File: src/rtl/register_read_sequencer.sv
// ----------------------------------------------------------------------------
// register_read_sequencer
//
// Walks a register bank: on Start it latches a first index and a length, then
// presents one register per beat on a valid/ready handshake. The index steps
// by one per transfer and wraps from NUM_REGS-1 back to 0. The sequence ends
// with a single Done pulse.
//
// Ports
//   clk        system clock, all state changes on its rising edge
//   rst        synchronous, active-high reset
//   RegBank    flattened bank, register i at bits [i*N +: N]
//   Start      request to begin a read sequence (honoured only while idle)
//   StartAddr  first register index to read
//   Count      number of registers to read (clamped to NUM_REGS)
//   ReadReady  consumer accepts the current beat
//   ReadValid  ReadData/ReadAddr hold a valid beat
//   ReadData   register value of the current beat
//   ReadAddr   register index of the current beat
//   Busy       sequence in progress, Start ignored
//   Done       one-cycle pulse at the end of a sequence
// ----------------------------------------------------------------------------
module register_read_sequencer #(
  parameter int N        = 24,
  parameter int NUM_REGS = 16,
  parameter int ADDR_W   = 4
) (
  input  logic                  clk,
  input  logic                  rst,
  input  logic [NUM_REGS*N-1:0] RegBank,
  input  logic                  Start,
  input  logic [ADDR_W-1:0]     StartAddr,
  input  logic [ADDR_W:0]       Count,
  input  logic                  ReadReady,
  output logic                  ReadValid,
  output logic [N-1:0]          ReadData,
  output logic [ADDR_W-1:0]     ReadAddr,
  output logic                  Busy,
  output logic                  Done
);

  typedef enum logic [1:0] {
    IDLE = 2'd0,
    READ = 2'd1,
    DONE = 2'd2
  } state_t;

  localparam logic [ADDR_W:0]   LEN_ONE  = (ADDR_W+1)'(1);
  localparam logic [ADDR_W:0]   LEN_MAX  = (ADDR_W+1)'(NUM_REGS);
  localparam logic [ADDR_W-1:0] LAST_IDX = ADDR_W'(NUM_REGS - 1);

  state_t            state;
  state_t            next_state;
  logic [ADDR_W:0]   remaining;   // beats left including the one on display
  logic [ADDR_W:0]   start_len;
  logic [ADDR_W-1:0] next_addr;
  logic              start_ok;
  logic              fire;
  logic              valid_d;
  logic              busy_d;
  logic              done_d;

  assign start_ok  = (state == IDLE) && Start && (Count != '0);
  // ReadValid is high exactly when the FSM sits in READ.
  assign fire      = (state == READ) && ReadReady;
  assign start_len = (Count > LEN_MAX) ? LEN_MAX : Count;
  // Explicit wrap so a non-power-of-two bank still cycles back to 0.
  assign next_addr = (ReadAddr == LAST_IDX) ? '0 : ReadAddr + ADDR_W'(1);

  // State register plus the registered status outputs.
  // NOTE: sequential state is written with <= so every flop samples the
  // pre-edge values; blocking assignments here would create order races.
  always_ff @(posedge clk) begin
    if (rst) begin
      state     <= IDLE;
      ReadValid <= 1'b0;
      Busy      <= 1'b0;
      Done      <= 1'b0;
    end else begin
      state     <= next_state;
      ReadValid <= valid_d;
      Busy      <= busy_d;
      Done      <= done_d;
    end
  end

  // Next-state logic.
  // NOTE: the default assignment first means every path drives next_state,
  // so no latch can be inferred.
  always_comb begin
    next_state = state;
    unique case (state)
      IDLE: if (Start) next_state = (Count == '0) ? DONE : READ;
      READ: if (ReadReady && remaining <= LEN_ONE) next_state = DONE;
      DONE: next_state = IDLE;
      default: next_state = IDLE;
    endcase
  end

  // Output decode from the upcoming state, so the status flops line up with
  // the state they describe.
  always_comb begin
    valid_d = (next_state == READ);
    busy_d  = (next_state != IDLE);
    done_d  = (next_state == DONE);
  end

  // Beat datapath. The bank is sampled only when a beat is loaded, so a
  // stalled beat stays stable while the bank changes underneath it.
  always_ff @(posedge clk) begin
    if (rst) begin
      ReadData  <= '0;
      ReadAddr  <= '0;
      remaining <= '0;
    end else if (start_ok) begin
      ReadAddr  <= StartAddr;
      ReadData  <= RegBank[int'(StartAddr)*N +: N];
      remaining <= start_len;
    end else if (fire) begin
      if (remaining > LEN_ONE) begin
        ReadAddr  <= next_addr;
        ReadData  <= RegBank[int'(next_addr)*N +: N];
        remaining <= remaining - LEN_ONE;
      end else begin
        remaining <= '0;
      end
    end
  end

endmodule

File: config.mk
export PLATFORM = ihp-sg13g2
export DESIGN_NAME = register_read_sequencer
export DESIGN_NICKNAME = d
export VERILOG_FILES = /design/src/rtl/register_read_sequencer.sv
export SDC_FILE = /design/constraint.sdc
export NUM_CORES = 1
export LEC_CHECK = 0
export ABC_AREA = 0
export ABC_CLOCK_PERIOD_IN_PS = 1900
export BUFFER_PORTS_ARGS = -buffer_cell sg13g2_buf_2
export CAP_MARGIN = 20
export CORE_UTILIZATION = 45
export CTS_CLUSTER_SIZE = 5
export DETAILED_ROUTE_END_ITERATION = 12
export PLACE_DENSITY_LB_ADDON = 0.25
export SYNTH_ARGS = -nofsm -noshare
export SYNTH_HDL_FRONTEND = slang
export SYNTH_SLANG_ARGS = --single-unit
File: constraint.sdc
create_clock -name clk -period 1.9 [get_ports clk]
set_input_delay 0.19 -clock clk [delete_from_list [all_inputs] [get_ports clk]]
set_output_delay 0.19 -clock clk [all_outputs]
set_load 0.02 [all_outputs]
# Word-level counts from Yosys, hierarchy flattened
# Index checks and enable logic that the tools add are counted.
totals:
  ff_bits: 38
  input_bits: 397
  output_inout_bits: 31
op_classes:
  n_addsub: 2
  n_mul: 2
  order_cmp: 3
  eq_ne: 4
  shifts: 2
  mux: 15
  reduce_logical: 11
ops:
  columns: ["op", "count"]
  rows:
  - ["$shiftx 384x10->24", 2]
  - ["$mux 24", 3]
  - ["$mux 5", 4]
  - ["$mux 4", 4]
  - ["$mul 4x2->6 const B", 2]
  - ["$mux 2", 3]
  - ["$reduce_bool 2->1", 3]
  - ["$gt 5x1->1 const B", 1]
  - ["$gt 5x5->1 const B", 1]
  - ["$le 5x1->1 const B", 1]
  - ["$logic_not 5->1", 1]
  - ["$reduce_bool 5->1", 1]
  - ["$sub 5x1->5 const B", 1]
  - ["$add 4x1->4 const B", 1]
  - ["$eq 2x1->1 const B", 2]
  - ["$eq 4x4->1 const B", 1]
  - ["$logic_and 1x1->1", 4]
  - ["$pmux 2 s2", 1]
  - ["$eq 2x2->1 const B", 1]
  - ["$logic_not 2->1", 1]
  - ["$reduce_and 2->1", 1]

# Depth between registers and ports, before layout
# Gate-level depths: netlist of run 1.
logic_depth:
  depth_word: 7
  mapped_depth: 9
  depth_no_buf: 5

# Worst setup path before layout of run 1
# No wires, ideal clock.
synth_timing:
  path_kind: "reg-to-reg"
  start: "reg ReadAddr[0]"
  end: "reg ReadData[0]"
  setup_ps: 125
  arrival_ps: 1293
  t_required_ps: 1775
  path_slack_ps: 482
  stages_incl_launch_ff: 8
  path_buffers: 3
  period_less_slack_ps: 1418
  cell_sequence: "dfrbpq_1 > buf_2 > buf_4 > buf_2 > mux4_1 > mux2_1 > a221oi_1 > a21oi_1"
synth_via:
  elab_chain_cells: 7
  word_cells_on_any_way: 8
  classes_between: "1 x add/sub; 1 x mul; 1 x eq/ne; 1 x shift; 4 x mux"
synth_lines:
  columns: ["element", "line", "source"]
  rows:
  - ["start: declaration", "37", "output logic [ADDR_W-1:0] ReadAddr,"]
  - ["start signal: assignment", "116", "ReadAddr <= StartAddr;"]
  - ["start signal: assignment", "121", "ReadAddr <= next_addr;"]
  - ["$add 4x1->4 or $eq 4x4->1 (tied branches)", "68", "assign next_addr = (ReadAddr == LAST_IDX) ? '0 : ReadAddr + ADDR_W'(1);"]
  - ["$mux 4 *", "68", null]
  - ["$mul 4x2->6 *", "122", "ReadData <= RegBank[int'(next_addr)*N +: N];"]
  - ["$shiftx 384x10->24 *", "122", null]
  - ["$mux 24 *", "120", "if (remaining > LEN_ONE) begin"]
  - ["$mux 24 *", "119", "end else if (fire) begin"]
  - ["$mux 24 *", "115", "end else if (start_ok) begin"]
  - ["end signal: assignment", "117", "ReadData <= RegBank[int'(StartAddr)*N +: N];"]
  - ["end signal: assignment", "122", null]
  - ["end: declaration", "36", "output logic [N-1:0] ReadData,"]
# Every way passes the cells marked *; elsewhere a longest branch is shown, timed or not. The select of a mux whose other input is x is not followed.
# A chain may end at the register's enable or synchronous reset.

# Final worst setup path of run 1
layout_timing:
  start: "in StartAddr[1]"
  end: "reg ReadData[19]"
layout_via:
  elab_chain_cells: 3
layout_lines:
  columns: ["element", "line", "source"]
  rows:
  - ["start: declaration", "32", "input logic [ADDR_W-1:0] StartAddr,"]
  - ["$mul 4x2->6", "117", null]
  - ["$shiftx 384x10->24", "117", null]
  - ["$mux 24", "115", null]
# No other way between the ends.

==> results_dict.tcl, run 1 <==
set metrics [dict create \
    num_rows 46 \
    fin_cells 1205 \
    initial_core_util_pct 46.2 \
    synthXorXnorAreaFrac_pct 0.611 \
    synth_top_area_share_pct 50.5 \
    stdcell_area_mm2 0.0187 \
    io_pins 428 \
    routed_wl_um 51600 \
    netlist_area_mm2 0.0143 \
    swShare_pct 31.5 \
    max_stage_delay_ns 0.40 \
    cts_resized 0 \
    ir_drop_v 0.00486 \
    cp_slowest_cell "buf_1" \
    p_leak_nw 880 \
    area_growth_syn_to_layout_pct 31.4 \
    drv_fanout 0 \
    die-area_mm2 0.0454 \
    r2r_start "ReadAddr[0]" \
    wl_metal2_um 26900 \
    grt_max_degree 9 \
    fin_crit_sh_pct 88.3 \
    status "complete, no violations" \
    nets 1600 \
    final_max_slew_viol_count 0 \
    clk_pin_slew_worst_paths_ns 0.03 \
    crit_required_ns 1.95 \
    critPathKind "primary input to flip-flop" \
    rsz0062_at_grt "no" \
    die_h_um 213 \
    synth_area_leaders "mux4_1 (51%), dfrbpq_1 (12%), mux2_1 (8.5%), a221oi_1 (4.8%), buf_2 (2.5%)" \
    core_region_area_mm2 0.0309 \
    avgSynthCellArea_um2 20.9 \
    post_cts.repair.setup_buffers 0 \
    cts_buffer_depth 2 \
    path_depth 8 \
    routed.top_layer "Metal5" \
    clock_power_share_pct 14.7 \
    tap-cell-count 0 \
    placedCellCount 1192 \
    yosys_warnings 1 \
    routed-wl-metal3_um 22400 \
    port_buffers 427 \
    p_per_area_mw_per_mm2 215 \
    grt_pass1_vias 9264 \
    track_usage_pct 14.6 \
    critPathTopFamily "buffers and inverters" \
    htree_levels 3 \
    hold_viol_final 0 \
    multi_input_comb_area_mm2 0.0113 \
    postRouteAntennaNets 0 \
    cp-startpoint "StartAddr[1]" \
    p_sw_w 0.00127 \
    wl_metal4_um 2320 \
    dp_hpwl_um 45300 \
    path_cells "buf_2, buf_8, buf_1, buf_1, mux4_1, mux4_1, nand2_1, a21oi_1" \
    cts_root_buf "buf_8" \
    synth_cells 683 \
    drc 0 \
    setup_viol 0 \
    placed_cell_area_mm2 0.0185 \
    yosysTopAreaCell "mux4_1" \
    fin_crit_ns 1.68 \
    drive_above_1_share_pct 38.5 \
    nFillCells 1670 \
    setup-tns-final_ns 0 \
    worstSkewPairLatency_ns 0.17 \
    reg2reg_depth 7 \
    drv_cap 0 \
    synth_mux_area_share_pct 59.0 \
    worst_slew_pin_slew_ns 0.390 \
    start_kind "primary input" \
    seq_area_mm2 0.00176 \
    synth_comb_area_leader "multiplexers" \
    cts_hold_buf 0 \
    p_seq_share_pct 29.9 \
    min_path_type "primary input to flip-flop" \
    crit_path_end_kind "flip-flop" \
    overflow 0 \
    ys_types 30 \
    p_int_w 0.00276 \
    comb_power_share_pct 55.4 \
    synth-seq-cells 36 \
    synth_flop_cell "dfrbpq_1" \
    fin_worst_skew_ns 0.00360 \
    drt_pass1_iterations 5 \
    synth_seq_area_share_pct 12.4 \
    max_freq_ghz 0.596 \
    hp-start "rst" \
    cts_tree "built" \
    relSlewSlack_pct 84.4 \
    path_max_fanout 8 \
    whs_path_depth 2 \
    wl_per_cell_um 42.8 \
    cts.sinks 36 \
    cp.arrival_ns 1.73 \
    synth-compound-area-share_pct 13.0 \
    first_iter_violations 685 \
    grt_antenna_before_repair 0 \
    via_count 8714 \
    path_buf_inv 4 \
    grt_pass1_wl_um 73900 \
    synthSimpleGateAreaFrac_pct 6.50 \
    antenna_cells 0 \
    vias_per_cell 7.23 \
    cts-buffers-inserted 9 \
    dieWidth_um 213 \
    gp_congestion 0.653 \
]
==> cells in the mapped netlist, types with 2 or more instances <==
cell type,count
a22oi_1,28
nor2_1,13
nor3_1,17
mux2_1,67
nand2_1,22
a221oi_1,47
or2_1,4
nand3b_1,11
buf_2,39
xor2_1,2
inv_1,32
nand2b_1,4
and2_1,3
a21o_1,19
buf_8,6
and3_1,13
buf_4,20
xnor2_1,4
nor2b_1,3
a21oi_1,33
mux4_1,189
nor4_2,2
nand3_1,2
o21ai_1,36
dfrbpq_1,36
buf_1,27
==> placed cells by master (no fill, tap or decap), drive strengths merged, types with 11 or more instances in the layout <==
master	n
a21o	19
and3	13
a22oi	28
mux2	67
nand2	22
buf	576
nor2	14
inv	36
a21oi	33
nand3b	11
nor3	17
a221oi	47
o21ai	36
tiehi	36
dfrbpq	36
mux4	189
==> logic make-up (layout without fill, tap and decap cells) <==
kind of cell / Yosys count / count (layout)
mux: 256 / 256
compound gates: 163 / 163
buf+inv: 125 / 612
simple gates: 96 / 96
flops: 36 / 36
xor+xnor: 6 / 6
other cells: 1 / 36
==> final cells by class <==
cell class	instances	area share, %
flip-flops and latches	36	9.41
clock inverters	4	0.116
repair buffers	567	26.8
clock buffers	9	1.13
tie cells	36	1.39
multi-input cells	521	60.2
inverters	32	0.930
==> registers in the layout, indices dropped and copies added (netlist names) <==
name	count
remaining	5
ReadData	24
ReadValid	1
ReadAddr	4
Done	1
Busy	1
==> power groups by stage <==
| stage | Clock [W] | Sequential (W) | Combinational [W] |
|---|---|---|---|
| final | 0.000592 | 0.00120 | 0.00223 |
| after global routing | 0.000630 | 0.00122 | 0.00236 |
| after CTS | 0.000599 | 0.00121 | 0.00221 |
| after detailed placement | 0 | 0.00121 | 0.00220 |
| after global placement | 0 | 0.00121 | 0.00218 |
| after floorplan | 0 | 0.00124 | 0.00147 |
==> metrics by stage <==
step / util [%] / hold slack (ns) / power, W / setup WS, ns
floorplan: - / 0.301 / 0.00271 / 0.482
global placement: 59.9 / 0.315 / 0.00339 / 0.323
detailed placement: 59.9 / 0.327 / 0.00342 / 0.0800
CTS: 60.7 / 0.200 / 0.00401 / 0.257
global route: 60.7 / 0.209 / 0.00421 / 0.164
finish: 60.7 / 0.208 / 0.00403 / 0.222
==> final timing paths <==
| path | end | slack (ns) |
|---|---|---|
| setup / recovery | ReadData[19] | 0.22 |
| hold / removal | remaining[1] | 0.21 |
| setup reg to reg | ReadData[12] | 0.24 |
| hold reg to reg | ReadData[3] | 0.34 |
==> routing by layer <==
| layer | vias up | GRT usage (%) |
|---|---|---|
| Metal5 | - | 0 |
| Metal4 | 6 | 0.633 |
| Metal3 | 332 | 22.9 |
| Metal2 | 4237 | 36.2 |
| Metal1 | 4139 | - |
Note: power is estimated with default switching activity, not from simulation.
==> run 2: changes to the inputs <==
Settings changed: REMOVE_ABC_BUFFERS from default to 1.
==> run 2 against run 1 <==
Against the previous run: core utilization is 0.071 points lower; power is 1.1% lower; via count is 4.1% lower; largest power group unchanged; critical path type is now flip-flop to flip-flop.
==> results_dict.tcl, run 2 (synthesized netlist as in run 1, its figures left out) <==
set metrics [dict create \
    critPathTopFamily "buffers and inverters" \
    relSlewSlack_pct 80.4 \
    top_regs "ReadData: 24 flops, remaining: 5 flops, ReadAddr: 4 flops" \
    setup-tns-final_ns 0 \
    setup_viol 0 \
    drv_cap 0 \
    cts_buffer_depth 2 \
    vias_per_cell 6.95 \
    nets 1598 \
    cts-buffers-inserted 9 \
    fin_crit_ns 1.63 \
    final_max_slew_viol_count 0 \
    hold_viol_final 0 \
    die_h_um 213 \
    cts_hold_buf 0 \
    routed_wl_um 47600 \
    crit_path_end_kind "flip-flop" \
    via_count 8356 \
    drive_above_1_share_pct 39.1 \
    status "complete, no violations" \
    worst_slew_pin_slew_ns 0.492 \
    p_per_area_mw_per_mm2 213 \
    gp_congestion 0.654 \
    overflow 0 \
    die-area_mm2 0.0454 \
    finalWorstSetupSlack_ns 0.270 \
    crit_required_ns 1.95 \
    rsz0062_at_grt "no" \
    routed.top_layer "Metal4" \
    seq_area_mm2 0.00176 \
    worstSkewPairLatency_ns 0.17 \
    num_rows 46 \
    cts_tree "built" \
    core_region_area_mm2 0.0309 \
    grt_pass1_vias 9342 \
    first_iter_violations 549 \
    wl_metal2_um 23000 \
    layout_commonest_cell "buf_2" \
    path_cells "buf_2, buf_1, mux4_1, mux2_1, a221oi_1, a21oi_1" \
    fin_worst_skew_ns 0.00322 \
    routed-wl-metal3_um 23200 \
    min_path_type "primary input to flip-flop" \
    initial_core_util_pct 46.2 \
    fin_crit_sh_pct 85.8 \
    top_register "ReadData" \
    cp.arrival_ns 1.68 \
    cp_slowest_cell "buf_1" \
    wl_per_cell_um 39.6 \
    post_cts.repair.setup_buffers 0 \
    area_growth_syn_to_layout_pct 31.2 \
    dp_hpwl_um 41300 \
    ir_drop_v 0.00586 \
    antenna_cells 0 \
    tap-cell-count 0 \
    htree_levels 3 \
    drc 0 \
    port_buffers 427 \
    wl_metal4_um 1440 \
    io_pins 428 \
    largest_reg_flops 24 \
    postRouteAntennaNets 0 \
    cts_root_buf "buf_8" \
    grt_antenna_before_repair 0 \
    drt_pass1_iterations 4 \
    track_usage_pct 13.5 \
    p_leak_nw 892 \
    start_kind "flip-flop" \
    dp_worst_setup_slack_ns 0.246 \
    max_stage_delay_ns 0.33 \
    clk_pin_slew_worst_paths_ns 0.03 \
    drv_fanout 0 \
    grt_pass1_wl_um 69900 \
    cts.sinks 36 \
    cts_resized 0 \
    multi_input_comb_area_mm2 0.0113 \
    layout_common_cells "buf_2 (450), mux4_1 (189), buf_1 (107)" \
    max_freq_ghz 0.614 \
    dieWidth_um 213 \
    nFillCells 1609 \
    path_buf_inv 2 \
    grt_max_degree 9 \
    path_max_fanout 8 \
    critPathKind "flip-flop to flip-flop" \
]
-- run 2: changes by cell type in the layout (fill, tap and decap cells not counted), sizes merged --
cell  previous run  this run
buf            576       574
-- run 2: worst paths after layout --
| check | slack [ns] | startpoint | to | cells after the start |
|---|---|---|---|---|
| worst min-delay path | 0.28 | ReadReady | ReadValid | 3 |
| worst min register to register | 0.32 | remaining[0] | remaining[0] | 2 |
| worst max register to register | 0.27 | ReadAddr[1] | ReadData[19] | 6 |
| worst max-delay path | 0.27 | ReadAddr[1] | ReadData[19] | 6 |
-- run 2: routing by layer --
layer	up-vias	GRT usage [%]
Metal5	-	0
Metal4	0	0.263
Metal3	208	23.6
Metal2	4017	30.8
Metal1	4131	-
-- run 2: final cells by class --
class	count	share of cell area [%]
clock inverters	4	0.116
flip-flops and latches	36	9.43
multi-input cells	521	60.3
repair buffers	565	26.7
tie cells	36	1.40
inverters	32	0.931
clock buffers	9	1.13
-- run 2: per-stage QoR --
step | util [%] | total power (W) | cell area, um2 | instances | hold WS, ns
after global placement | 59.8 | 0.00337 | 18500 | 1190 | 0.316
after floorplan | - | 0.00279 | 13500 | 625 | 0.243
after global routing | 60.6 | 0.00419 | 18700 | 1203 | 0.263
final | 60.6 | 0.00399 | 18700 | 1203 | 0.281
after CTS | 60.6 | 0.00399 | 18700 | 1203 | 0.266
after detailed placement | 59.8 | 0.00339 | 18500 | 1190 | 0.315
-- run 2: power by group --
group / switching (W) / internal, W
logic: 0.000958 / 0.00125
clock network: 0.000231 / 0.000354
registers: 0.0000443 / 0.00115
total: 0.00123 / 0.00275
-- run 2: worst min-delay path: stages --
cell,delay [ns]
buf_2,0.07
a21o_1,0.10
a21oi_1,0.05
==> run 3: changes to the inputs <==
--- a/config.mk
+++ b/config.mk
@@ -10,4 +10,5 @@
 export BUFFER_PORTS_ARGS = -buffer_cell sg13g2_buf_2
 export CAP_MARGIN = 20
+export CORE_MARGIN = 18
 export CORE_UTILIZATION = 45
 export CTS_CLUSTER_SIZE = 5
==> constraint.sdc (replaced) <==
create_clock -name clk -period 1.9 [get_ports clk]
set_input_delay 0 -clock clk [delete_from_list [all_inputs] [get_ports clk]]
set_output_delay 0 -clock clk [all_outputs]
set_load 0.02 [all_outputs]
==> run 3 against run 2 <==
Against the previous run: design area hardly changed; clock-buffer cell count stayed put; sequential power is essentially flat; worst hold slack got worse by 0.24 ns; largest power group unchanged; via count is 0.78% lower; critical path depth increased by 1; setup slack improved by 0.018 ns; cell count about the same; non-clock buffer count increased by 1; clock skew shrank 0.00055 ns; highest routed layer is now Metal5; power hardly changed; core utilization about the same.
==> results_dict.tcl, run 3 (synthesized netlist as in run 1, its figures left out) <==
set metrics [dict create \
    drt_pass1_iterations 5 \
    die_h_um 214 \
    antenna_cells 0 \
    cp.arrival_ns 1.66 \
    path_cells "and2_1, xnor2_1, buf_2, buf_1, mux2_1, a221oi_1, a21oi_1" \
    top_regs "ReadData: 24 flops, remaining: 5 flops, ReadAddr: 4 flops" \
    setup_viol 0 \
    relSlewSlack_pct 84.0 \
    port_buffers 427 \
    rsz0062_at_grt "no" \
    nets 1599 \
    overflow 0 \
    fin_cells 1204 \
    cts.sinks 36 \
    dieWidth_um 214 \
    grt_pass1_wl_um 68700 \
    drv_fanout 0 \
    use_metal3_pct 22.9 \
    top_register "ReadData" \
    nFillCells 1617 \
    num_rows 46 \
    routed_wl_um 47500 \
    r2r_start "ReadAddr[1]" \
    io_pins 428 \
    path_max_fanout 8 \
    fin_worst_skew_ns 0.00267 \
    crit_path_end_kind "flip-flop" \
    use_metal2_pct 30.4 \
    cts_resized 0 \
    gp_congestion 0.647 \
    cts_root_buf "buf_8" \
    track_usage_pct 13.2 \
    p_seq_share_pct 30.0 \
    drc 0 \
    postRouteAntennaNets 0 \
    worstSkewPairLatency_ns 0.17 \
    via_count 8291 \
    clk_pin_slew_worst_paths_ns 0.03 \
    die-area_mm2 0.0458 \
    cts_buffer_depth 2 \
    start_kind "flip-flop" \
    largest_reg_flops 24 \
    ir_drop_v 0.00280 \
    comb_power_share_pct 55.4 \
    grt_max_degree 9 \
    p_int_w 0.00276 \
    grt_antenna_before_repair 0 \
    holdWs_ns 0.0393 \
    post_cts.repair.setup_buffers 0 \
    area_growth_syn_to_layout_pct 31.3 \
    drive_above_1_share_pct 39.0 \
    tap-cell-count 0 \
    max_stage_delay_ns 0.28 \
    p_leak_nw 889 \
    initial_core_util_pct 46.2 \
    hold_viol_final 0 \
    cts-buffers-inserted 9 \
    critPathKind "flip-flop to flip-flop" \
    swShare_pct 30.8 \
    dp_hpwl_um 41500 \
    clock_power_share_pct 14.6 \
    cts_hold_buf 0 \
    crit_required_ns 1.95 \
    max_freq_ghz 0.621 \
    fin_crit_sh_pct 84.8 \
    htree_levels 3 \
    fin_crit_ns 1.61 \
    first_iter_violations 446 \
    cp-startpoint "ReadAddr[1]" \
    drv_cap 0 \
    p_per_area_mw_per_mm2 213 \
    grt.busiest_layer "Metal2" \
    min_path_type "primary input to flip-flop" \
    grt_pass1_vias 9331 \
    core_region_area_mm2 0.0309 \
    wl_per_cell_um 39.5 \
    cp_slowest_cell "dfrbpq_1" \
    cts_tree "built" \
    p_sw_w 0.00123 \
    layout_common_cells "buf_2 (451), mux4_1 (189), buf_1 (109)" \
    metal4_usage_pct 0.203 \
    vias_per_cell 6.89 \
    final_max_slew_viol_count 0 \
    worst_slew_pin_slew_ns 0.400 \
    status "complete, no violations" \
    hp-start "rst" \
    placedCellCount 1191 \
    layout_commonest_cell "buf_2" \
]
[run 3: cell type report]
class	count	area, um2	area share (%)
inverter	32	174	0.931
clock buffer	9	212	1.13
multi-input combinational	521	11300	60.3
sequential	36	1760	9.42
timing repair buffer	566	5000	26.7
tie	36	261	1.40
clock inverter	4	21.8	0.116
[run 3: worst max-delay path, delay by kind of cell, from the launching register on]
family                 cells  cell delay [ns]
multiplexers               1             0.22
AND/OR/NAND/NOR            1             0.21
flip-flops                 1             0.28
AO/OA/AOI/OAI              2             0.25
XOR/XNOR                   1             0.12
buffers and inverters      2             0.41
[run 3: final timing paths]
check	end	slack [ns]	depth (start not counted)
worst max-delay path	ReadData[8]	0.29	7
worst max register to register	ReadData[8]	0.29	7
worst min register to register	ReadData[0]	0.33	2
worst min-delay path	ReadAddr[2]	0.04	2
[run 3: power groups by stage]
stage	combinational [W]	clock, W	sequential (W)
4_1_cts	0.00219	0.000594	0.00120
3_3_place_gp	0.00217	0	0.00120
3_5_place_dp	0.00219	0	0.00121
2_1_floorplan	0.00145	0	0.00135
6_report	0.00221	0.000581	0.00120
5_1_grt	0.00235	0.000626	0.00120
[run 3: layer usage]
| layer | vias up | part of all wire (%) | wire, um |
|---|---|---|---|
| Metal5 | - | 0.19 | 89 |
| Metal4 | 7 | 2.3 | 1100 |
| Metal3 | 189 | 49 | 23200 |
| Metal1 | 4139 | - | - |
| Metal2 | 3956 | 49 | 23200 |
[run 3: per-stage QoR]
step | cell area [um2] | TNS [ns] | setup WS, ns | power, W | utilization (%)
5_1_grt | 18700 | 0 | 0.170 | 0.00418 | 60.6
3_3_place_gp | 18500 | 0 | 0.333 | 0.00337 | 59.8
6_report | 18700 | 0 | 0.289 | 0.00399 | 60.6
4_1_cts | 18700 | 0 | 0.285 | 0.00398 | 60.6
2_1_floorplan | 13500 | -65.20 | -2.67 | 0.00279 | -
3_5_place_dp | 18500 | 0 | 0.294 | 0.00339 | 59.8
